The PDK used here is IHP SG13G2 with a modified .lib file: the timing, capacitance and power values were changed, while the .lef, .gds and wire RC files are unchanged. All results below are for the modified .lib, and differ from what the original PDK gives.

[src/rtl/envase_stock_sched_pkg.sv]
// Shared definitions for the bottling-line stock scheduler.
//   state_e  : scheduler FSM states (IDLE -> CALC -> WB -> IDLE)
//   STOCK_W  : stock counter / amount width
//   NREQ     : number of consumers (0 = fill valve, 1 = capper)
package envase_stock_sched_pkg;

  localparam int unsigned STOCK_W = 8;
  localparam int unsigned NREQ    = 2;

  typedef enum logic [1:0] {
    ST_IDLE = 2'b00,
    ST_CALC = 2'b01,
    ST_WB   = 2'b10
  } state_e;

endpackage

[src/rtl/rr_arb2.sv]
// Two-request round-robin arbiter (purely combinational).
//   req   : request vector
//   ptr   : preferred requester when both are pending
//   grant : granted requester index
//   valid : at least one request pending
module rr_arb2
  import envase_stock_sched_pkg::*;
(
  input  logic [NREQ-1:0] req,
  input  logic            ptr,
  output logic            grant,
  output logic            valid
);

  always_comb begin
    valid = |req;
    // A lone request is granted directly; a tie goes to the preferred one.
    grant = (req == 2'b11) ? ptr : req[1];
  end

endmodule

[src/rtl/sub8bit.sv]
// 8-bit clamp-to-zero subtractor: s = a - b - bin, or 0 when it borrows.
//   a, b, bin : minuend, subtrahend, borrow-in
//   s         : clamped difference
//   bout      : borrow-out (difference would have been negative)
module sub8bit (
  input  logic [7:0] a,
  input  logic [7:0] b,
  input  logic       bin,
  output logic [7:0] s,
  output logic       bout
);

  logic [8:0] diff;

  always_comb begin
    diff = {1'b0, a} - {1'b0, b} - {8'b0, bin};
    bout = diff[8];
    s    = bout ? '0 : diff[7:0];
  end

endmodule

[src/rtl/envase_stock_sched.sv]
// Stock scheduler for the bottling line. Holds the volume (stock0) and cap
// (stock1) counters and shares one clamp-to-zero subtractor between the fill
// valve (requester 0) and the capper (requester 1), arbitrated round-robin.
//   clk, reset        : clock, synchronous active-high reset
//   load/load_sel/val : operator counter load (wins over a same-cycle write-back)
//   req, amt0, amt1   : consume requests (level, held until ack) and amounts
//   ack, short        : one-cycle completion pulse and shortage flag per requester
//   stock0, stock1    : stock counters
//   busy              : FSM not in IDLE
//   alarm             : low-stock flags (stock < LOW_THRESH), only when
//                       LOW_STOCK_ALARM_EN is defined; otherwise tied 0
module envase_stock_sched
  import envase_stock_sched_pkg::*;
#(
  parameter int unsigned LOW_THRESH = 8
) (
  input  logic               clk,
  input  logic               reset,
  input  logic               load,
  input  logic               load_sel,
  input  logic [STOCK_W-1:0] load_val,
  input  logic [NREQ-1:0]    req,
  input  logic [STOCK_W-1:0] amt0,
  input  logic [STOCK_W-1:0] amt1,
  output logic [NREQ-1:0]    ack,
  output logic [NREQ-1:0]    short,
  output logic [STOCK_W-1:0] stock0,
  output logic [STOCK_W-1:0] stock1,
  output logic               busy,
  output logic [NREQ-1:0]    alarm
);

  state_e             state_q, state_d;
  logic               g_q, g_d;
  logic [STOCK_W-1:0] amt_q, amt_d;
  logic [STOCK_W-1:0] res_q, res_d;
  logic               bout_q, bout_d;
  logic               rr_q, rr_d;
  logic [STOCK_W-1:0] stock0_q, stock0_d;
  logic [STOCK_W-1:0] stock1_q, stock1_d;

  logic               arb_grant, arb_valid;
  logic [STOCK_W-1:0] sub_a, sub_s;
  logic               sub_bout;

  rr_arb2 u_arb (
    .req   (req),
    .ptr   (rr_q),
    .grant (arb_grant),
    .valid (arb_valid)
  );

  assign sub_a = g_q ? stock1_q : stock0_q;

  sub8bit u_sub (
    .a    (sub_a),
    .b    (amt_q),
    .bin  (1'b0),
    .s    (sub_s),
    .bout (sub_bout)
  );

  always_comb begin
    state_d  = state_q;
    g_d      = g_q;
    amt_d    = amt_q;
    res_d    = res_q;
    bout_d   = bout_q;
    rr_d     = rr_q;
    stock0_d = stock0_q;
    stock1_d = stock1_q;
    ack      = '0;
    short    = '0;

    unique case (state_q)
      ST_IDLE: begin
        if (arb_valid) begin
          g_d     = arb_grant;
          amt_d   = arb_grant ? amt1 : amt0;
          state_d = ST_CALC;
        end
      end
      ST_CALC: begin
        res_d   = sub_s;
        bout_d  = sub_bout;
        state_d = ST_WB;
      end
      ST_WB: begin
        if (g_q) begin
          stock1_d = res_q;
          ack      = 2'b10;
          short    = {bout_q, 1'b0};
        end else begin
          stock0_d = res_q;
          ack      = 2'b01;
          short    = {1'b0, bout_q};
        end
        // Prefer the requester that was not just served.
        rr_d    = ~g_q;
        state_d = ST_IDLE;
      end
      default: state_d = ST_IDLE;
    endcase

    // Operator load overrides any write-back to the same counter.
    if (load) begin
      if (load_sel) stock1_d = load_val;
      else          stock0_d = load_val;
    end
  end

  always_ff @(posedge clk) begin
    if (reset) begin
      state_q  <= ST_IDLE;
      g_q      <= 1'b0;
      amt_q    <= '0;
      res_q    <= '0;
      bout_q   <= 1'b0;
      rr_q     <= 1'b0;
      stock0_q <= '0;
      stock1_q <= '0;
    end else begin
      state_q  <= state_d;
      g_q      <= g_d;
      amt_q    <= amt_d;
      res_q    <= res_d;
      bout_q   <= bout_d;
      rr_q     <= rr_d;
      stock0_q <= stock0_d;
      stock1_q <= stock1_d;
    end
  end

  assign stock0 = stock0_q;
  assign stock1 = stock1_q;
  assign busy   = (state_q != ST_IDLE);

`ifdef LOW_STOCK_ALARM_EN
  localparam logic [STOCK_W-1:0] THRESH = STOCK_W'(LOW_THRESH);

  logic [NREQ-1:0] alarm_q, alarm_d;

  always_comb begin
    alarm_d = {stock1_q < THRESH, stock0_q < THRESH};
  end

  always_ff @(posedge clk) begin
    if (reset) alarm_q <= '0;
    else       alarm_q <= alarm_d;
  end

  assign alarm = alarm_q;
`else
  logic [STOCK_W-1:0] unused_thresh;
  assign unused_thresh = STOCK_W'(LOW_THRESH);
  assign alarm         = '0;
`endif

endmodule

[config.mk]
export PLATFORM = ihp-sg13g2
export DESIGN_NAME = envase_stock_sched
export DESIGN_NICKNAME = d
export VERILOG_FILES = /design/src/rtl/envase_stock_sched_pkg.sv /design/src/rtl/rr_arb2.sv /design/src/rtl/sub8bit.sv /design/src/rtl/envase_stock_sched.sv
export SDC_FILE = /design/constraint.sdc
export NUM_CORES = 1
export LEC_CHECK = 0
export BUFFER_PORTS_ARGS = -buffer_cell sg13g2_buf_2
export CAP_MARGIN = 20
export CORE_AREA = 25 25 120 123
export DETAILED_ROUTE_END_ITERATION = 6
export DIE_AREA = 0 0 145 148
export HOLD_SLACK_MARGIN = 0.03
export LIB_FILES = /design/modified/sg13g2_stdcell_typ_1p20V_25C.lib
export PLACE_DENSITY_LB_ADDON = 0.2
export RECOVER_POWER = 100
export REMOVE_ABC_BUFFERS = 1
export SYNTH_ARGS = -nofsm -noshare
export SYNTH_HDL_FRONTEND = slang
export SYNTH_HIERARCHICAL = 1
export SYNTH_SLANG_ARGS = --single-unit
export TNS_END_PERCENT = 5
[constraint.sdc]
create_clock -name clk -period 2.45 [get_ports clk]
set_input_delay 0.245 -clock clk [delete_from_list [all_inputs] [get_ports clk]]
set_output_delay 0.245 -clock clk [all_outputs]
set_load 0.01 [all_outputs]
[ihp-sg13g2_excerpts/config.mk]
# Excerpt of ihp-sg13g2/config.mk
# A value set with ?= is a default, which the design's own settings replace.
export DONT_USE_CELLS += \
sg13g2_lgcp_1 \
sg13g2_sighold \
sg13g2_slgcp_1 \
sg13g2_dfrbp_2
export IO_PLACER_V ?= Metal2
export IO_PLACER_H ?= Metal3
export MIN_ROUTING_LAYER    ?= Metal2
export MAX_ROUTING_LAYER    ?= Metal5
[ihp-sg13g2_excerpts/tech.lef]
# Excerpt of ihp-sg13g2/lef/sg13g2_tech.lef
LAYER Metal1
  TYPE ROUTING ;
  DIRECTION HORIZONTAL ;
  PITCH 0.42 ;
  WIDTH 0.16 ;
END Metal1
LAYER Metal2
  TYPE ROUTING ;
  DIRECTION VERTICAL ;
  PITCH 0.48 ;
  WIDTH 0.20 ;
END Metal2
LAYER Metal3
  TYPE ROUTING ;
  DIRECTION HORIZONTAL ;
  PITCH 0.42 ;
  WIDTH 0.20 ;
END Metal3
LAYER Metal4
  TYPE ROUTING ;
  DIRECTION VERTICAL ;
  PITCH 0.48 ;
  WIDTH 0.20 ;
END Metal4
LAYER Metal5
  TYPE ROUTING ;
  DIRECTION HORIZONTAL ;
  PITCH 0.42 ;
  WIDTH 0.20 ;
END Metal5
# Excerpt of ihp-sg13g2/lef/sg13g2_stdcell.lef
SITE CoreSite
  CLASS CORE ;
  SIZE 0.48 BY 3.78 ;
END CoreSite
[ihp-sg13g2_excerpts/setRC.tcl]
# Excerpt of ihp-sg13g2/setRC.tcl
# Resistance in kohm and capacitance in pF, per um of wire. Final timing uses extracted values instead.
set_layer_rc -layer Metal2 -resistance 2.53519E-03 -capacitance 1.69121E-04
set_layer_rc -layer Metal3 -resistance 1.54329E-03 -capacitance 1.82832E-04
set_layer_rc -layer Metal4 -resistance 6.31424E-04 -capacitance 1.66454E-04
set_layer_rc -layer Metal5 -resistance 6.84051E-04 -capacitance 8.57431E-05
set_wire_rc -signal -resistance 2.07259E-03 -capacitance 1.73072E-04
set_wire_rc -clock -resistance 2.48603E-03 -capacitance 1.44812E-04
[ihp-sg13g2_excerpts/modified/cells.lib]
/* modified .lib: these are not the original PDK's values */
/* An excerpt, not the whole library; the values are the modified ones that the flow read. It holds,
   for a selection of cell families, the type with the most instances after synthesis of run 1. Some
   cells of the worst setup path after layout of run 1 are included. Delay tables are given for some
   arcs of that path, cut to the rows and columns near its slews and loads. Of an arc's conditions,
   only those that set its delay on the path are kept. The other tables are samples, cut to their
   first index points. Other cells, attributes and tables are omitted. */
/* /design/modified/sg13g2_stdcell_typ_1p20V_25C.lib (modified) */
library (sg13g2_stdcell_typ_1p20V_25C) {
  delay_model : table_lookup;
  capacitive_load_unit (1,pf);
  leakage_power_unit : "1pW";
  time_unit : "1ns";
  voltage_unit : "1V";
  nom_voltage : 1.2;
  power_lut_template (POWER_7x7ds1) {
    variable_1 : input_transition_time;
    variable_2 : total_output_net_capacitance;
  }
  lu_table_template (TIMING_DELAY_7x7ds1) {
    variable_1 : input_net_transition;
    variable_2 : total_output_net_capacitance;
  }
  power_lut_template (passive_POWER_7x1ds1) {
    variable_1 : input_transition_time;
  }
  cell (sg13g2_a21oi_1) {
    area : 9.072;
    cell_leakage_power : 99.595;
    pin (Y) {
      direction : "output";
      function : "!((A1*A2)+B1)";
      internal_power () {
        related_pin : "B1";
        rise_power (POWER_7x7ds1) {
          index_1 ("0.0186, 0.0966");
          index_2 ("0.001, 0.0234");
          values ( \
            "0.00235911, 0.00282981", \
            "0.00229658, 0.00256801" \
          );
        }
      }
    }
    pin (A1) {
      direction : "input";
      capacitance : 0.00304406;
      rise_capacitance : 0.00301578;
      fall_capacitance : 0.00307234;
    }
    pin (A2) {
      direction : "input";
      capacitance : 0.00307998;
      rise_capacitance : 0.00312678;
      fall_capacitance : 0.00303319;
    }
    pin (B1) {
      direction : "input";
      capacitance : 0.00290707;
      rise_capacitance : 0.00297829;
      fall_capacitance : 0.00283587;
    }
  }
  cell (sg13g2_a221oi_1) {
    area : 14.5152;
    pin (Y) {
      direction : "output";
      function : "!((A1*A2)+(B1*B2)+C1)";
      timing () {
        related_pin : "A1";
        timing_sense : negative_unate;
        timing_type : combinational;
        when : "(A2 * B1 * !B2 * !C1)";
        cell_rise (TIMING_DELAY_7x7ds1) {
          index_1 ("0.0186, 0.0966");
          index_2 ("0.001, 0.0234");
          values ( \
            "0.182611, 0.525568", \
            "0.231084, 0.577638" \
          );
        }
      }
    }
    pin (A1) {
      direction : "input";
      capacitance : 0.00299622;
      rise_capacitance : 0.00297066;
      fall_capacitance : 0.00302177;
    }
    pin (A2) {
      direction : "input";
      capacitance : 0.00303249;
      rise_capacitance : 0.00308127;
      fall_capacitance : 0.00298373;
    }
    pin (B1) {
      direction : "input";
      capacitance : 0.00295378;
      rise_capacitance : 0.00294537;
      fall_capacitance : 0.00296218;
    }
    pin (B2) {
      direction : "input";
      capacitance : 0.0030508;
      rise_capacitance : 0.0031161;
      fall_capacitance : 0.0029855;
    }
    pin (C1) {
      direction : "input";
      capacitance : 0.00288446;
      rise_capacitance : 0.0029627;
      fall_capacitance : 0.00280621;
    }
  }
  cell (sg13g2_and2_1) {
    area : 9.072;
    cell_leakage_power : 180.269;
    pin (X) {
      direction : "output";
      function : "(A*B)";
    }
    pin (A) {
      direction : "input";
      capacitance : 0.00279682;
      rise_capacitance : 0.00279881;
      fall_capacitance : 0.00279481;
    }
    pin (B) {
      direction : "input";
      capacitance : 0.00278973;
      rise_capacitance : 0.00284845;
      fall_capacitance : 0.00273101;
    }
  }
  cell (sg13g2_and3_2) {
    area : 12.7008;
    pin (X) {
      direction : "output";
      function : "(A*B*C)";
      timing () {
        related_pin : "B";
        timing_sense : positive_unate;
        timing_type : combinational;
        cell_fall (TIMING_DELAY_7x7ds1) {
          index_1 ("0.0186, 0.0966");
          index_2 ("0.001, 0.0468, 0.078");
          values ( \
            "0.109616, 0.202265, 0.252246", \
            "0.165683, 0.259441, 0.309688" \
          );
        }
      }
    }
    pin (A) {
      direction : "input";
      capacitance : 0.00280991;
      rise_capacitance : 0.0028058;
      fall_capacitance : 0.00281401;
    }
    pin (B) {
      direction : "input";
      capacitance : 0.00277636;
      rise_capacitance : 0.00282791;
      fall_capacitance : 0.0027248;
    }
    pin (C) {
      direction : "input";
      capacitance : 0.00278062;
      rise_capacitance : 0.00284456;
      fall_capacitance : 0.00271669;
    }
  }
  cell (sg13g2_buf_1) {
    area : 7.2576;
    cell_leakage_power : 91.5631;
    pin (X) {
      direction : "output";
      function : "A";
    }
    pin (A) {
      direction : "input";
      capacitance : 0.00183335;
      rise_capacitance : 0.00185711;
      fall_capacitance : 0.00180958;
    }
  }
  cell (sg13g2_buf_2) {
    area : 9.072;
    pin (X) {
      direction : "output";
      function : "A";
      timing () {
        related_pin : "A";
        timing_sense : positive_unate;
        timing_type : combinational;
        cell_rise (TIMING_DELAY_7x7ds1) {
          index_1 ("0.0966, 0.174, 0.3294");
          index_2 ("0.001, 0.0468");
          values ( \
            "0.117821, 0.207551", \
            "0.148344, 0.239941", \
            "0.192518, 0.289443" \
          );
        }
      }
    }
    pin (A) {
      direction : "input";
      capacitance : 0.0021216;
      rise_capacitance : 0.00215703;
      fall_capacitance : 0.00208617;
    }
  }
  cell (sg13g2_dfrbpq_1) {
    area : 48.9888;
    cell_leakage_power : 331.835;
    pin (Q) {
      direction : "output";
      function : "IQ";
      timing () {
        related_pin : "CLK";
        timing_sense : non_unate;
        timing_type : rising_edge;
        cell_rise (TIMING_DELAY_7x7ds1) {
          index_1 ("0.0186, 0.0966, 0.174");
          index_2 ("0.001, 0.0234");
          values ( \
            "0.167254, 0.237065", \
            "0.207455, 0.277881", \
            "0.234921, 0.305218" \
          );
        }
      }
    }
    pin (CLK) {
      direction : "input";
      capacitance : 0.00312974;
      rise_capacitance : 0.00335537;
      fall_capacitance : 0.0028665;
      internal_power () {
        rise_power (passive_POWER_7x1ds1) {
          index_1 ("0.0186, 0.0966, 0.174");
          values ( \
            "0.0171225, 0.0165238, 0.0165647" \
          );
        }
      }
    }
    pin (D) {
      direction : "input";
      capacitance : 0.00160417;
      rise_capacitance : 0.00159277;
      fall_capacitance : 0.00161558;
    }
    pin (RESET_B) {
      direction : "input";
      capacitance : 0.00574793;
      rise_capacitance : 0.00575915;
      fall_capacitance : 0.00573857;
    }
    ff (IQ,IQN) {
      clear : "RESET_B'";
      clocked_on : "CLK";
      next_state : "D";
    }
  }
  cell (sg13g2_inv_1) {
    area : 5.4432;
    cell_leakage_power : 45.3623;
    pin (Y) {
      direction : "output";
      function : "!(A)";
      timing () {
        related_pin : "A";
        timing_sense : negative_unate;
        timing_type : combinational;
        cell_rise (TIMING_DELAY_7x7ds1) {
          index_1 ("0.0186, 0.0966");
          index_2 ("0.001, 0.0234, 0.039");
          values ( \
            "0.0197421, 0.081501, 0.123012", \
            "0.0382401, 0.122284, 0.165448" \
          );
        }
      }
    }
    pin (A) {
      direction : "input";
      capacitance : 0.00243733;
      rise_capacitance : 0.00248132;
      fall_capacitance : 0.00239335;
    }
  }
  cell (sg13g2_mux2_1) {
    area : 18.144;
    cell_leakage_power : 236.485;
    pin (X) {
      direction : "output";
      function : "(!S*A0)+(S*A1)";
      timing () {
        related_pin : "S";
        timing_sense : negative_unate;
        timing_type : combinational;
        when : "(A0 * !A1)";
        cell_fall (TIMING_DELAY_7x7ds1) {
          index_1 ("0.0966, 0.174, 0.3294");
          index_2 ("0.001, 0.0234");
          values ( \
            "0.163392, 0.226097", \
            "0.183603, 0.246195", \
            "0.212593, 0.275275" \
          );
        }
      }
      internal_power () {
        related_pin : "S";
        rise_power (POWER_7x7ds1) {
          index_1 ("0.0186, 0.0966");
          index_2 ("0.001, 0.0234");
          values ( \
            "0.0127075, 0.0132403", \
            "0.0125796, 0.0130854" \
          );
        }
      }
    }
    pin (A0) {
      direction : "input";
      capacitance : 0.00333666;
      rise_capacitance : 0.00338761;
      fall_capacitance : 0.0032857;
    }
    pin (A1) {
      direction : "input";
      capacitance : 0.00346153;
      rise_capacitance : 0.00351228;
      fall_capacitance : 0.00341078;
    }
    pin (S) {
      direction : "input";
      capacitance : 0.00606037;
      rise_capacitance : 0.00611591;
      fall_capacitance : 0.00600484;
    }
  }
  cell (sg13g2_nand2_1) {
    area : 7.2576;
    cell_leakage_power : 67.4338;
    pin (Y) {
      direction : "output";
      function : "!(A*B)";
      timing () {
        related_pin : "A";
        timing_sense : negative_unate;
        timing_type : combinational;
        cell_fall (TIMING_DELAY_7x7ds1) {
          index_1 ("0.0966, 0.174");
          index_2 ("0.001, 0.0234, 0.039");
          values ( \
            "0.0524019, 0.163943, 0.227875", \
            "0.065115, 0.199186, 0.267488" \
          );
        }
      }
    }
    pin (A) {
      direction : "input";
      capacitance : 0.00251076;
      rise_capacitance : 0.00254705;
      fall_capacitance : 0.00247447;
    }
    pin (B) {
      direction : "input";
      capacitance : 0.00259096;
      rise_capacitance : 0.00269355;
      fall_capacitance : 0.00248837;
    }
  }
  cell (sg13g2_nor2b_1) {
    area : 9.072;
    pin (Y) {
      direction : "output";
      function : "!(A+!B_N)";
      timing () {
        related_pin : "A";
        timing_sense : negative_unate;
        timing_type : combinational;
        cell_fall (TIMING_DELAY_7x7ds1) {
          index_1 ("0.174, 0.3294");
          index_2 ("0.001, 0.0234, 0.039");
          values ( \
            "0.0588398, 0.166482, 0.214027", \
            "0.07426, 0.221993, 0.283272" \
          );
        }
      }
    }
    pin (A) {
      direction : "input";
      capacitance : 0.00342047;
      rise_capacitance : 0.00350693;
      fall_capacitance : 0.00333401;
    }
    pin (B_N) {
      direction : "input";
      capacitance : 0.00265114;
      rise_capacitance : 0.00268647;
      fall_capacitance : 0.00261582;
    }
  }
  cell (sg13g2_nor3_1) {
    area : 9.072;
    cell_leakage_power : 122.658;
    pin (Y) {
      direction : "output";
      function : "!(A+B+C)";
    }
    pin (A) {
      direction : "input";
      capacitance : 0.00352285;
      rise_capacitance : 0.00347505;
      fall_capacitance : 0.00357063;
    }
    pin (B) {
      direction : "input";
      capacitance : 0.00353604;
      rise_capacitance : 0.0035248;
      fall_capacitance : 0.0035473;
    }
    pin (C) {
      direction : "input";
      capacitance : 0.00339155;
      rise_capacitance : 0.00348213;
      fall_capacitance : 0.00330097;
    }
  }
  cell (sg13g2_o21ai_1) {
    area : 9.072;
    cell_leakage_power : 159.566;
    pin (Y) {
      direction : "output";
      function : "!((A1+A2)*B1)";
      timing () {
        related_pin : "A1";
        timing_sense : negative_unate;
        timing_type : combinational;
        cell_fall (TIMING_DELAY_7x7ds1) {
          index_1 ("0.0966, 0.174, 0.3294, 0.6408");
          index_2 ("0.001, 0.0234");
          values ( \
            "0.0724801, 0.174789", \
            "0.0889871, 0.204235", \
            "0.110355, 0.252004", \
            "0.136216, 0.325173" \
          );
        }
      }
    }
    pin (A1) {
      direction : "input";
      capacitance : 0.00340527;
      rise_capacitance : 0.00349882;
      fall_capacitance : 0.00331171;
    }
    pin (A2) {
      direction : "input";
      capacitance : 0.00337401;
      rise_capacitance : 0.00356282;
      fall_capacitance : 0.0031852;
    }
    pin (B1) {
      direction : "input";
      capacitance : 0.00324173;
      rise_capacitance : 0.00333262;
      fall_capacitance : 0.00315084;
    }
  }
  cell (sg13g2_or3_1) {
    area : 12.7008;
    cell_leakage_power : 97.5384;
    pin (X) {
      direction : "output";
      function : "(A+B+C)";
      timing () {
        related_pin : "A";
        timing_sense : positive_unate;
        timing_type : combinational;
        cell_rise (TIMING_DELAY_7x7ds1) {
          index_1 ("0.0186, 0.0966, 0.174");
          index_2 ("0.001, 0.0234");
          values ( \
            "0.0645564, 0.132197", \
            "0.105442, 0.173477", \
            "0.133239, 0.202366" \
          );
        }
      }
    }
    pin (A) {
      direction : "input";
      capacitance : 0.0022051;
      rise_capacitance : 0.00221409;
      fall_capacitance : 0.00219611;
    }
    pin (B) {
      direction : "input";
      capacitance : 0.00214849;
      rise_capacitance : 0.00217972;
      fall_capacitance : 0.00211725;
    }
    pin (C) {
      direction : "input";
      capacitance : 0.00204262;
      rise_capacitance : 0.00212448;
      fall_capacitance : 0.00196076;
    }
  }
  cell (sg13g2_tiehi) {
    area : 7.2576;
    cell_leakage_power : 42.3883;
    pin (L_HI) {
      direction : "output";
      function : "1";
    }
  }
  cell (sg13g2_xor2_1) {
    area : 14.5152;
    cell_leakage_power : 125.676;
    pin (X) {
      direction : "output";
      function : "(A^B)";
      timing () {
        related_pin : "A";
        timing_sense : non_unate;
        timing_type : combinational;
        cell_rise (TIMING_DELAY_7x7ds1) {
          index_1 ("0.0186, 0.0966");
          index_2 ("0.001, 0.0234, 0.039");
          values ( \
            "0.0880893, 0.286, 0.421549", \
            "0.131009, 0.33565, 0.471641" \
          );
        }
      }
    }
    pin (A) {
      direction : "input";
      capacitance : 0.00540055;
      rise_capacitance : 0.00546483;
      fall_capacitance : 0.00533627;
    }
    pin (B) {
      direction : "input";
      capacitance : 0.00482747;
      rise_capacitance : 0.00490376;
      fall_capacitance : 0.00475118;
    }
  }
}
The following results are with the modified .lib, not the original.
== Word-level counts from Yosys, hierarchy flattened ==
Index checks and enable logic that the tools add are counted.

* Register bits after elaboration: 37
* Input port bits: 30
* Output and inout port bits: 23
* Logic and storage cells: 36

* $add $sub $neg: 1
* Equal/unequal tests: 4
* Multiplexer cells: 18
* Bitwise operators: 1
* Reductions and logical operators: 4

{| class="wikitable"
|+ Operators by type and width
! cell !! number
|-
| $mux W8 || 11
|-
| $mux W2 || 5
|-
| $sub A8 B8 Y9 || 1
|-
| $eq A2 B2 Y1 const B || 2
|-
| $pmux W2 S2 || 1
|-
| $eq A2 B1 Y1 const B || 1
|-
| $logic_not A2 Y1 || 1
|-
| $ne A2 B2 Y1 const B || 1
|-
| $reduce_and A2 Y1 || 1
|-
| $reduce_bool A2 Y1 || 1
|-
| $reduce_or A2 Y1 || 1
|-
| $mux W1 || 1
|-
| $not A1 Y1 || 1
|}

== Longest topological paths before layout ==
Gate-level depths: netlist of run 1.

* Depth in word-level cells: 4
* Depth in mapped cells: 14
* Depth with buffers taken out: 10

== Hierarchy ==
The synthesis of run 1 kept the hierarchy.

{| class="wikitable"
|+ By module, submodules not included
! module !! instances !! cells each !! area an instance (um^2) !! seq. area each (um^2)
|-
| envase_stock_sched || 1 || 221 || 3,659.6 || 1,812.6
|-
| sub8bit || 1 || 82 || 811.0 || 0.0
|-
| rr_arb2 || 1 || 3 || 27.2 || 0.0
|}

== Least setup slack after synthesis of run 1 ==
OpenSTA, ideal clock, no wires.

* Path type: flip-flop to flip-flop
* From: register g_q
* To: register res_q[5]
* Library setup time: 151 ps
* Data arrival time: 2,188 ps
* Data required time: 2,299 ps
* Path slack: 111 ps
* Cell stages (with the launch flop): 15
* Buffers on the path: 4
* Period minus slack after synthesis: 2,339 ps
* Cells stage by stage: dfrbpq_1 -> buf_4 -> buf_2 -> buf_4 -> mux2_1 -> inv_1 -> a221oi_1 -> o21ai_1 -> a221oi_1 -> o21ai_1 -> and3_1 -> buf_4 -> a21oi_2 -> nand2_1 -> a21oi_1

* Word-level cells in the longest chain between the ends: 3

{| class="wikitable"
|+ Ends and longest elaborated chain
! element !! RTL line !! RTL
|-
| from (decl) || envase_stock_sched.sv:34 || <nowiki>logic g_q, g_d;</nowiki>
|-
| from (signal assigned) || envase_stock_sched.sv:124 || <nowiki>g_q <= g_d;</nowiki>
|-
| $mux W8 || envase_stock_sched.sv:53 || <nowiki>assign sub_a = g_q ? stock1_q : stock0_q;</nowiki>
|-
| via sub_a[1] || envase_stock_sched.sv:43 || <nowiki>logic [STOCK_W-1:0] sub_a, sub_s;</nowiki>
|-
| $sub A8 B8 Y9 || sub8bit.sv:16 || <nowiki>diff = {1'b0, a} - {1'b0, b} - {8'b0, bin};</nowiki>
|-
| via sub_bout || envase_stock_sched.sv:44 || <nowiki>logic sub_bout;</nowiki>
|-
| $mux W8 || sub8bit.sv:18 || <nowiki>s = bout ? '0 : diff[7:0];</nowiki>
|-
| via sub_s[5] || envase_stock_sched.sv:43 ||
|-
| to (signal assigned) || envase_stock_sched.sv:126 || <nowiki>res_q <= res_d;</nowiki>
|-
| to (decl) || envase_stock_sched.sv:36 || <nowiki>logic [STOCK_W-1:0] res_q, res_d;</nowiki>
|}

The timed path passes the listed nets, and every way through them passes these cells.
A chain may end at the register's enable or synchronous reset.

== Worst setup path after layout of run 1 ==
Same ends and word-level chain as after synthesis.

== Use of the excerpt's cells after synthesis of run 1 ==
{| class="wikitable"
|+ Instances and area
! cell type !! number !! total area (um^2)
|-
| dfrbpq_1 || 37 || 1,812.6
|-
| a21oi_1 || 30 || 272.2
|-
| nand2_1 || 28 || 203.2
|-
| nor3_1 || 26 || 235.9
|-
| a221oi_1 || 19 || 275.8
|-
| mux2_1 || 18 || 326.6
|-
| o21ai_1 || 18 || 163.3
|-
| inv_1 || 16 || 87.1
|-
| and2_1 || 14 || 127.0
|-
| nor2b_1 || 13 || 117.9
|-
| buf_1 || 12 || 87.1
|-
| xor2_1 || 5 || 72.6
|-
| buf_2 || 5 || 45.4
|-
| or3_1 || 1 || 12.7
|-
| tiehi || 1 || 7.3
|-
| other types (16) || 63 || 651.4
|-
| total || 306 || 4,497.9
|}

== Worst setup path after layout of run 1, arc by arc ==
Loads are pin plus wire capacitance. Wire resistance can move a delay away from a plain table lookup.

* Path type: flip-flop to flip-flop
* Clock arrival at the launching flip-flop: 0.2846 ns

{| class="wikitable"
|+ Arc by arc
! cell type !! timing arc !! edge in and out !! input wire delay (ns) !! slew at the input (ns) !! fanout !! load (pF) !! arc delay (ns) !! arrival at the output (ns)
|-
| dfrbpq_1 || CLK to Q || rise to rise || 0.0000 || 0.0575 || 4 || 0.0214 || 0.2509 || 0.5355
|-
| buf_2 || A to X || rise to rise || 0.0001 || 0.1004 || 8 || 0.0401 || 0.1956 || 0.7311
|-
| mux2_1 || S to X || rise to fall || 0.0005 || 0.1150 || 3 || 0.0149 || 0.2069 || 0.9385
|-
| xor2_1 || A to X || fall to rise || 0.0001 || 0.0659 || 2 || 0.0152 || 0.2422 || 1.1808
|-
| nor2b_1 || A to Y || rise to fall || 0.0002 || 0.2247 || 3 || 0.0120 || 0.1228 || 1.3038
|-
| a221oi_1 || A1 to Y || fall to rise || 0.0001 || 0.0891 || 2 || 0.0090 || 0.3503 || 1.6542
|-
| o21ai_1 || A1 to Y || rise to fall || 0.0001 || 0.3139 || 1 || 0.0043 || 0.1289 || 1.7832
|-
| and3_2 || B to X || fall to fall || 0.0000 || 0.0784 || 7 || 0.0354 || 0.2224 || 2.0056
|-
| a21oi_2 || B1 to Y || fall to rise || 0.0004 || 0.0997 || 1 || 0.0052 || 0.1373 || 2.1433
|-
| nand2_1 || A to Y || rise to fall || 0.0000 || 0.1029 || 1 || 0.0060 || 0.0786 || 2.2220
|-
| a21oi_1 || A1 to Y || fall to rise || 0.0000 || 0.0577 || 1 || 0.0020 || 0.1128 || 2.3348
|}

* Data arrival time: 2.3348 ns
* Data required time: 2.6006 ns
* Path slack: 0.2657 ns

The following results are with the modified .lib, not the original.
==> results of run 1 <==
==> metrics by stage <==
step           area, um^2  total power (W)
6_report             5340         0.002163
5_1_grt              5340         0.002229
4_1_cts              5382         0.002173
3_5_place_dp         5207         0.001725
3_3_place_gp         5207         0.001722
2_1_floorplan        4551         0.001613
==> sequential cells by signal, summed over array words and instances (netlist names) <==
signal and count:
state_q 2, rr_q 1, g_q 1, stock1 8, amt_q 8, bout_q 1
res_q 8, stock0 8
==> synthesized netlist by cell type, types with 6 or more instances <==
cell / number
nor2_1: 20
nand3_1: 6
o21ai_1: 18
nor3_1: 26
and2_1: 14
mux2_1: 18
buf_1: 12
a221oi_1: 19
dfrbpq_1: 37
a21oi_1: 30
nand2_1: 28
nand2b_1: 13
inv_1: 16
nor2b_1: 13
==> layout make-up <==
| class | count | area, um^2 |
|---|---|---|
| Sequential cell | 37 | 1813 |
| Timing Repair Buffer | 79 | 627.8 |
| Multi-Input combinational cell | 228 | 2333 |
| Fill cell | 517 | 3596 |
| Inverter | 16 | 87.09 |
| Clock buffer | 12 | 174.2 |
| Tie cell | 42 | 304.8 |
==> layout by cell type, fill, tap and decap left out, drive strengths merged, types with 16 or more instances in the layout <==
cell | synthesis | routed
a21oi | 32 | 32
a221oi | 19 | 19
buf | 23 | 91
dfrbpq | 37 | 37
inv | 16 | 16
mux2 | 18 | 18
nand2 | 28 | 28
nor2 | 21 | 21
nor3 | 26 | 26
o21ai | 18 | 18
tiehi | 1 | 37
==> power by group through the flow <==
| stage | registers (W) | clock network (W) | logic [W] |
|---|---|---|---|
| 2_1_floorplan | 0.00139 | 0 | 0.000219 |
| 3_3_place_gp | 0.00140 | 0 | 0.000326 |
| 3_5_place_dp | 0.00140 | 0 | 0.000328 |
| 4_1_cts | 0.00138 | 0.000467 | 0.000330 |
| 5_1_grt | 0.00138 | 0.000489 | 0.000361 |
| 6_report | 0.00138 | 0.000461 | 0.000326 |
==> critical path, stage by stage, from the launching register on <==
cell,delay [ns]
dfrbpq_1,0.25
buf_2,0.20
mux2_1,0.21
xor2_1,0.24
nor2b_1,0.12
a221oi_1,0.35
o21ai_1,0.13
and3_2,0.22
a21oi_2,0.14
nand2_1,0.08
a21oi_1,0.11
==> kinds of logic after synthesis <==
group	count (synthesis)	share of synthesized area [%]
other	2	0.3227
buffers and inverters	39	7.221
AND/OR/NAND/NOR	130	24.97
XOR/XNOR	9	2.904
flip-flops	37	40.30
multiplexers	18	7.261
AO/OA/AOI/OAI	71	17.02
==> path summary, 6_finish.rpt <==
check | startpoint | endpoint | slack, ns | cells after the start
max | g_q | res_q[5] | 0.27 | 10
min | reset | state_q[0] | 0.15 | 2
max reg2reg | g_q | res_q[5] | 0.27 | 10
min reg2reg | rr_q | rr_q | 0.37 | 2
==> timing repair <==
action | in CTS | in global routing
setup buffers | 0 | 1
setup endpoints to repair | 0 | 3
gates resized for setup | 0 | 2
==> layer usage <==
layer / share of wire [%] / up-vias / wire [um]
Metal1: - / 1257 / -
Metal2: 59 / 1009 / 5495
Metal3: 38 / 44 / 3566
Metal4: 2.2 / 0 / 203
Metal5: 0 / - / 0
==> results.json, run 1 <==
{
  "synth_top_area_share_pct": 40.30,
  "power.share.clock_pct": 21.3,
  "metal4_usage_pct": 0,
  "p_leak_nw": 185.3,
  "tap_cells": 0,
  "hold-worst-slack_ns": 0.1532,
  "dpl_worst_slack_ns": 0.2308,
  "start_util_pct": 50.34,
  "via_per_inst": 5.580,
  "pin_count": 53,
  "grt_util_metal3_pct": 8.325,
  "rsz0062_at_grt": "no",
  "worst_ir_drop_vdd_mv": 3.375,
  "p_int_w": 0.001822,
  "cp_max_fo": 8,
  "grt_pass1_vias": 2387,
  "setup_ws_ns": 0.2657,
  "endpoint_kind": "flip-flop",
  "p_sw_share_pct": 15.76,
  "cp-start-kind": "flip-flop",
  "skew_ns": 0.01117,
  "fmax_mhz": 457.8,
  "hold_viol_final": 0,
  "synth_ff_type": "dfrbpq_1",
  "hp-class": "in -> reg",
  "gp_congestion": 0.4804,
  "top_usage_layer": "Metal2",
  "io_buffers": 50,
  "fin_crit_sh_pct": 89.15,
  "final_nets": 443,
  "postSynthCellCount": 306,
  "switchingPower_w": 0.0003410,
  "final_cells": 414,
  "chipHeight_um": 148,
  "synth-seq-area-share_pct": 40.30,
  "cts_buffers": 9,
  "antenna_found_initial": 0,
  "path_class": "reg -> reg",
  "dp_hpwl_mm": 7.657,
  "clk_path_buf_depth": 2,
  "core_um2": 8936,
  "dieArea_um2": 21460,
  "comb_power_share_pct": 15.1,
  "yosys-top-cells-area": "dfrbpq_1 (40%), mux2_1 (7.3%), a221oi_1 (6.1%)",
  "worst_pin_slew_ns": 0.3139,
  "dp_cells": 401,
  "h-tree-depth": 3,
  "cts_hold_buf": 0,
  "drc": 0,
  "area_growth_pct": 18.72,
  "diodes": 0,
  "cts.sinks": 37,
  "synth_seq_cells": 37,
  "firstDrtPassIters": 4,
  "min_period_ns": 2.184,
  "grt_usage_pct": 5.949,
  "final_core_utilization_pct": 59.76,
  "die_w_um": 145,
  "setup_viol": 0,
  "grt_max_degree": 9,
  "syn_area_um2": 4498,
  "outcome": "finished clean",
  "slew_headroom_pct": 87.48,
  "drv_fanout": 0,
  "p_seq_share_pct": 63.6,
  "yosysUniqueCellTypes": 31,
  "postRouteAntennaNets": 0,
  "metal2_usage_pct": 16.54,
  "wirelength_mm": 9.265,
  "wl_per_cell_um": 22.38,
  "insertion_delay_ns": 0.29,
  "grt_pass1_wl_mm": 14.54,
  "globalRouteOverflowTotal": 0,
  "dr.first_iter.drc_count": 138,
  "cap_violations": 0,
  "clockRootBuffer": "buf_4",
  "synth_warnings": 5,
  "cts_tree": "built",
  "drive_above_1_share_pct": 11.11,
  "maxSlewViolCount": 0,
  "required_ns": 2.60,
  "rows": 25,
  "power_density_nw_per_um2": 405.1,
  "syn_area_per_cell_um2": 14.70,
  "vias": 2310,
  "tns_ns": 0,
  "path_clk_slew_ns": 0.06,
  "yosysTopAreaCell": "dfrbpq_1",
  "arrival_ns": 2.33
}
No activity file was read; power rests on OpenSTA's default activity.
==> inputs of run 2 (changes only) <==
- CELL_PAD_IN_SITES_DETAIL_PLACEMENT: not set -> 1
- CELL_PAD_IN_SITES_GLOBAL_PLACEMENT: not set -> 2
- CORE_AREA: 25 25 120 123 -> 25 25 145 148
- DIE_AREA: 0 0 145 148 -> 0 0 170 173
- REMOVE_ABC_BUFFERS: 1 -> not set
The following results are with the modified .lib, not the original.
==> results.json, run 2 (same netlist as run 1, synthesis figures left out) <==
{
  "endpoint_kind": "flip-flop",
  "hp-start": "reset",
  "switchingPower_w": 0.0003431,
  "hold_viol_final": 0,
  "grt_usage_pct": 5.103,
  "chipHeight_um": 173,
  "core_um2": 14460,
  "comb_power_share_pct": 15.4,
  "via_per_inst": 5.650,
  "insertion_delay_ns": 0.29,
  "h-tree-depth": 3,
  "fin_crit_sh_pct": 91.07,
  "p_sw_share_pct": 15.84,
  "rsz0062_at_grt": "no",
  "nFillCells": 1101,
  "final_nets": 440,
  "antenna_found_initial": 0,
  "final_common_cell": "buf_1",
  "vias": 2322,
  "cts.sinks": 37,
  "hp-class": "in -> reg",
  "tns_ns": 0,
  "grt_max_degree": 9,
  "drive_above_1_share_pct": 11.19,
  "fmax_mhz": 448.2,
  "skew_ns": 0.004825,
  "worst_ir_drop_vdd_mv": 4.788,
  "cap_violations": 0,
  "outcome": "finished clean",
  "maxSlewViolCount": 0,
  "io_buffers": 50,
  "cts_hold_buf": 0,
  "cp_max_fo": 8,
  "final_cell_mix": "buf_1 (46), dfrbpq_1 (37), tiehi (37)",
  "postRouteAntennaNets": 0,
  "min_period_ns": 2.231,
  "rows": 32,
  "clk_path_buf_depth": 2,
  "wirelength_mm": 10.74,
  "cts_tree": "built",
  "p_int_w": 0.001823,
  "slew_headroom_pct": 87.93,
  "timing.rr.start": "g_q",
  "startpoint": "g_q",
  "arrival_ns": 2.37,
  "path_clk_slew_ns": 0.06,
  "die_w_um": 170,
  "drc": 0,
  "worst_pin_slew_ns": 0.3027,
  "power_density_nw_per_um2": 407.4,
  "power.share.clock_pct": 21.1,
  "p_seq_share_pct": 63.6,
  "dp_hpwl_mm": 8.975,
  "dr.first_iter.drc_count": 82,
  "power_w": 0.002167,
  "drv_fanout": 0,
  "hold_depth": 2,
  "grt_pass1_vias": 2565,
  "cts_buffers": 9,
  "tap_cells": 0,
  "path_class": "reg -> reg",
  "firstDrtPassIters": 4,
  "setup_viol": 0,
  "hold-worst-slack_ns": 0.1419,
  "gp_congestion": 0.4921,
  "clockRootBuffer": "buf_4",
  "dieArea_um2": 29410,
  "r2r_cells": 12,
  "p_leak_nw": 407.9,
  "wl_per_cell_um": 26.12,
  "pin_count": 53,
  "cp-start-kind": "flip-flop",
  "grt_pass1_wl_mm": 17.00,
  "required_ns": 2.59,
  "diodes": 0,
  "area_growth_pct": 18.23,
  "start_util_pct": 31.11,
  "globalRouteOverflowTotal": 0
}
## run 2: cell count changes in the layout (fill, tap and decap cells not counted)
| cell | delta |
|---|---|
| buf_1 | -3 |
## run 2: worst max-delay path, cell delays in order (launching register included)
cell and delay [ns]:
dfrbpq_1 0.30, buf_1 0.19, mux2_1 0.23, xnor2_1 0.18
o21ai_1 0.11, nand2_1 0.07, a221oi_1 0.23, buf_1 0.16
o21ai_1 0.07, and3_2 0.20, a21oi_2 0.14, nand2_1 0.07
a21oi_1 0.12
## run 2: final timing paths
check	to	slack [ns]
hold / removal	stock1[3]	0.14
setup / recovery	res_q[5]	0.22
hold reg to reg	res_q[4]	0.39
setup reg to reg	res_q[5]	0.22
## run 2: routing by layer
metal	global-route usage [%]	routed length, um	vias up	share of wire (%)
Metal2	13.22	6253	1049	58
Metal4	0	53	0	0.49
Metal3	7.740	4428	16	41
Metal5	0	0	-	0
Metal1	-	-	1257	-
## run 2: area by class of cell
class | count | area, um^2 | share of cell area (%)
multi-input combinational | 228 | 2333 | 43.88
sequential | 37 | 1813 | 34.08
timing repair buffer | 76 | 606.0 | 11.40
tie | 42 | 304.8 | 5.732
clock buffer | 12 | 174.2 | 3.275
inverter | 16 | 87.09 | 1.638
## run 2: power groups by stage
stage | combinational (W) | clock, W | sequential (W)
after detailed placement | 0.000339 | 0 | 0.00140
after floorplan | 0.000260 | 0 | 0.00139
after CTS | 0.000340 | 0.000470 | 0.00138
after global placement | 0.000335 | 0 | 0.00140
after global routing | 0.000371 | 0.000495 | 0.00138
final | 0.000333 | 0.000456 | 0.00138
## run 2: stage by stage
stage | utilization, % | cells | worst slack, ns | instance area [um^2]
final | 36.78 | 411 | 0.2189 | 5318
after detailed placement | 35.87 | 398 | 0.1676 | 5186
after CTS | 37.07 | 410 | 0.1390 | 5360
after global routing | 36.78 | 411 | 0.03353 | 5318
after floorplan | - | 346 | 0.1107 | 4788
after global placement | 35.87 | 398 | 0.2729 | 5186
## run 2: what timing repair did
item                       4_1_cts  5_1_grt
setup endpoints to repair        0        6
setup buffers                    0        1
gates resized for setup          0        2
==> inputs of run 3 (changes only) <==
- CORE_AREA: 25 25 145 148 -> 25 25 191 112
- DIE_AREA: 0 0 170 173 -> 0 0 216 137
- SYNTH_HIERARCHICAL: 1 -> not set
The following results are with the modified .lib, not the original.
==> results.json, run 3 <==
{
  "outcome": "finished clean",
  "insertion_delay_ns": 0.22,
  "firstDrtPassIters": 4,
  "via_per_inst": 5.386,
  "grt_pass1_vias": 2328,
  "dieArea_um2": 29590,
  "critPathBufInv": 1,
  "antenna_found_initial": 0,
  "postCtsSetupBuffers": 0,
  "postRouteAntennaNets": 0,
  "clk_path_buf_depth": 2,
  "grt_usage_pct": 4.790,
  "setup_viol": 0,
  "syn_area_um2": 4309,
  "dpl_worst_slack_ns": 0.3134,
  "crit_chain": "buf_1, nor2_1, a221oi_1, nand2b_2, a22oi_1, o21ai_1, a22oi_1, nor2_1",
  "worst_pin_slew_ns": 0.7193,
  "slowest_delay_ns": 0.38,
  "tns_ns": 0,
  "cts_hold_buf": 0,
  "yosys-top-cells-area": "dfrbpq_1 (42%), mux2_1 (12%), nor2_1 (11%)",
  "diodes": 0,
  "synth_seq_cells": 37,
  "cts-resized-gates": 0,
  "fmax_mhz": 473.3,
  "hold-path-endpoint": "amt_q[5]",
  "drc": 0,
  "pin_count": 53,
  "r2r_slack_ns": 0.34,
  "path_clk_slew_ns": 0.04,
  "synth_warnings": 1,
  "globalRouteOverflowTotal": 0,
  "cp_max_fo": 7,
  "yosysTopAreaCell": "dfrbpq_1",
  "clockRootBuffer": "buf_8",
  "slew_headroom_pct": 71.31,
  "metal4_length_um": 62,
  "rows": 22,
  "min_period_ns": 2.113,
  "drv_fanout": 0,
  "arrival_ns": 2.19,
  "netlist_top_cells_count": "nor2_1 (67), dfrbpq_1 (37), mux2_1 (29), nor3_1 (27), nand2_1 (17)",
  "tap_cells": 0,
  "postSynthCellCount": 286,
  "final_nets": 410,
  "cpMaxStageDelayCell": "o21ai_1",
  "hp-class": "in -> reg",
  "grt_max_degree": 9,
  "dp_hpwl_mm": 8.602,
  "synth_ff_type": "dfrbpq_1",
  "synth-seq-area-share_pct": 42.07,
  "final_cell_mix": "nor2_1 (67), dfrbpq_1 (37), tiehi (37)",
  "dr.first_iter.drc_count": 97,
  "cts_tree": "built",
  "area_growth_pct": 19.83,
  "path_class": "reg -> reg",
  "die_w_um": 216,
  "worst_ir_drop_vdd_mv": 3.155,
  "hold_viol_final": 0,
  "dr_wl_metal3_mm": 5.028,
  "endpoint_kind": "flip-flop",
  "syn_area_per_cell_um2": 15.07,
  "grt_pass1_wl_mm": 15.95,
  "h-tree-depth": 3,
  "maxSlewViolCount": 0,
  "reg2reg_to": "res_q[2]",
  "p_leak_nw": 388.9,
  "chipHeight_um": 137,
  "final_core_utilization_pct": 37.61,
  "crit_family": "compound AO/OA/AOI/OAI gates",
  "cts_buffers": 9,
  "timing.rr.start": "g_q",
  "vias": 2052,
  "yosysMostFrequentCell": "nor2_1",
  "drive_above_1_share_pct": 11.55,
  "wl_per_cell_um": 26.89,
  "hold_depth": 2,
  "rsz0062_at_grt": "no",
  "final_common_cell": "nor2_1",
  "power_density_nw_per_um2": 467.0,
  "cts.sinks": 37,
  "wirelength_mm": 10.24,
  "cp-start-kind": "flip-flop",
  "yosysUniqueCellTypes": 30,
  "start_util_pct": 31.38,
  "setup_ws_ns": 0.3370,
  "metal2_length_mm": 5.143,
  "core_um2": 13730,
  "top_layer_used": "Metal5",
  "cap_violations": 0,
  "r2r_cells": 8,
  "io_buffers": 50,
  "required_ns": 2.52,
  "hp-start": "reset",
  "gp_congestion": 0.4863,
  "synth_top_area_share_pct": 42.07,
  "skew_ns": 0.006908,
  "fin_crit_sh_pct": 86.25
}
-- run 3: routing by layer --
| metal | vias up | GRT usage, % |
|---|---|---|
| Metal5 | - | 0 |
| Metal4 | 2 | 0 |
| Metal3 | 20 | 8.837 |
| Metal2 | 894 | 10.46 |
| Metal1 | 1136 | - |
-- run 3: where the power goes --
part           switching [W]  internal, W  total [W]
Clock               0.000173     0.000531   0.000705
Sequential         0.0000280      0.00136    0.00138
Combinational       0.000159     0.000165   0.000323
-- run 3: worst max path at each step --
stage               startpoint        to  slack, ns  depth (start not counted)
floorplan                  g_q  res_q[0]       0.69                          8
CTS                        g_q  res_q[2]       0.30                          8
finish                     g_q  res_q[2]       0.34                          8
global route               g_q  res_q[2]       0.08                          8
detailed placement         g_q  res_q[2]       0.31                          8
global placement           g_q  res_q[1]       0.44                          8
-- run 3: layout make-up --
type,count,area (um^2)
Timing Repair Buffer,64,517.1
Tie cell,39,283.0
Fill cell,1028,8568
Clock buffer,12,255.8
Multi-Input combinational cell,221,2252
Sequential cell,37,1813
Inverter,8,43.55
-- run 3: cell families (layout without fill, tap and decap cells) --
kind of cell              after synthesis  in the layout  synth area share [%]
xor gates and xnor gates               11             11                 3.705
DFF                                    37             37                 42.07
AOI/OAI and AO/OA                      30             30                 7.194
and+or+nand+nor                       150            150                 28.68
muxes                                  30             30                 12.67
other                                   2             39                0.3369
buffers and inverters                  26             84                 5.348
-- run 3: stage by stage --
| step | cells | hold slack, ns | cell area (um^2) | total power [W] |
|---|---|---|---|---|
| after floorplan | 323 | 0.2908 | 4578 | 0.001634 |
| after global placement | 369 | 0.3279 | 4946 | 0.001727 |
| after detailed placement | 369 | 0.3294 | 4946 | 0.001732 |
| after CTS | 381 | 0.2176 | 5202 | 0.002435 |
| after global routing | 381 | 0.2124 | 5164 | 0.002499 |
| final | 381 | 0.2158 | 5164 | 0.002412 |
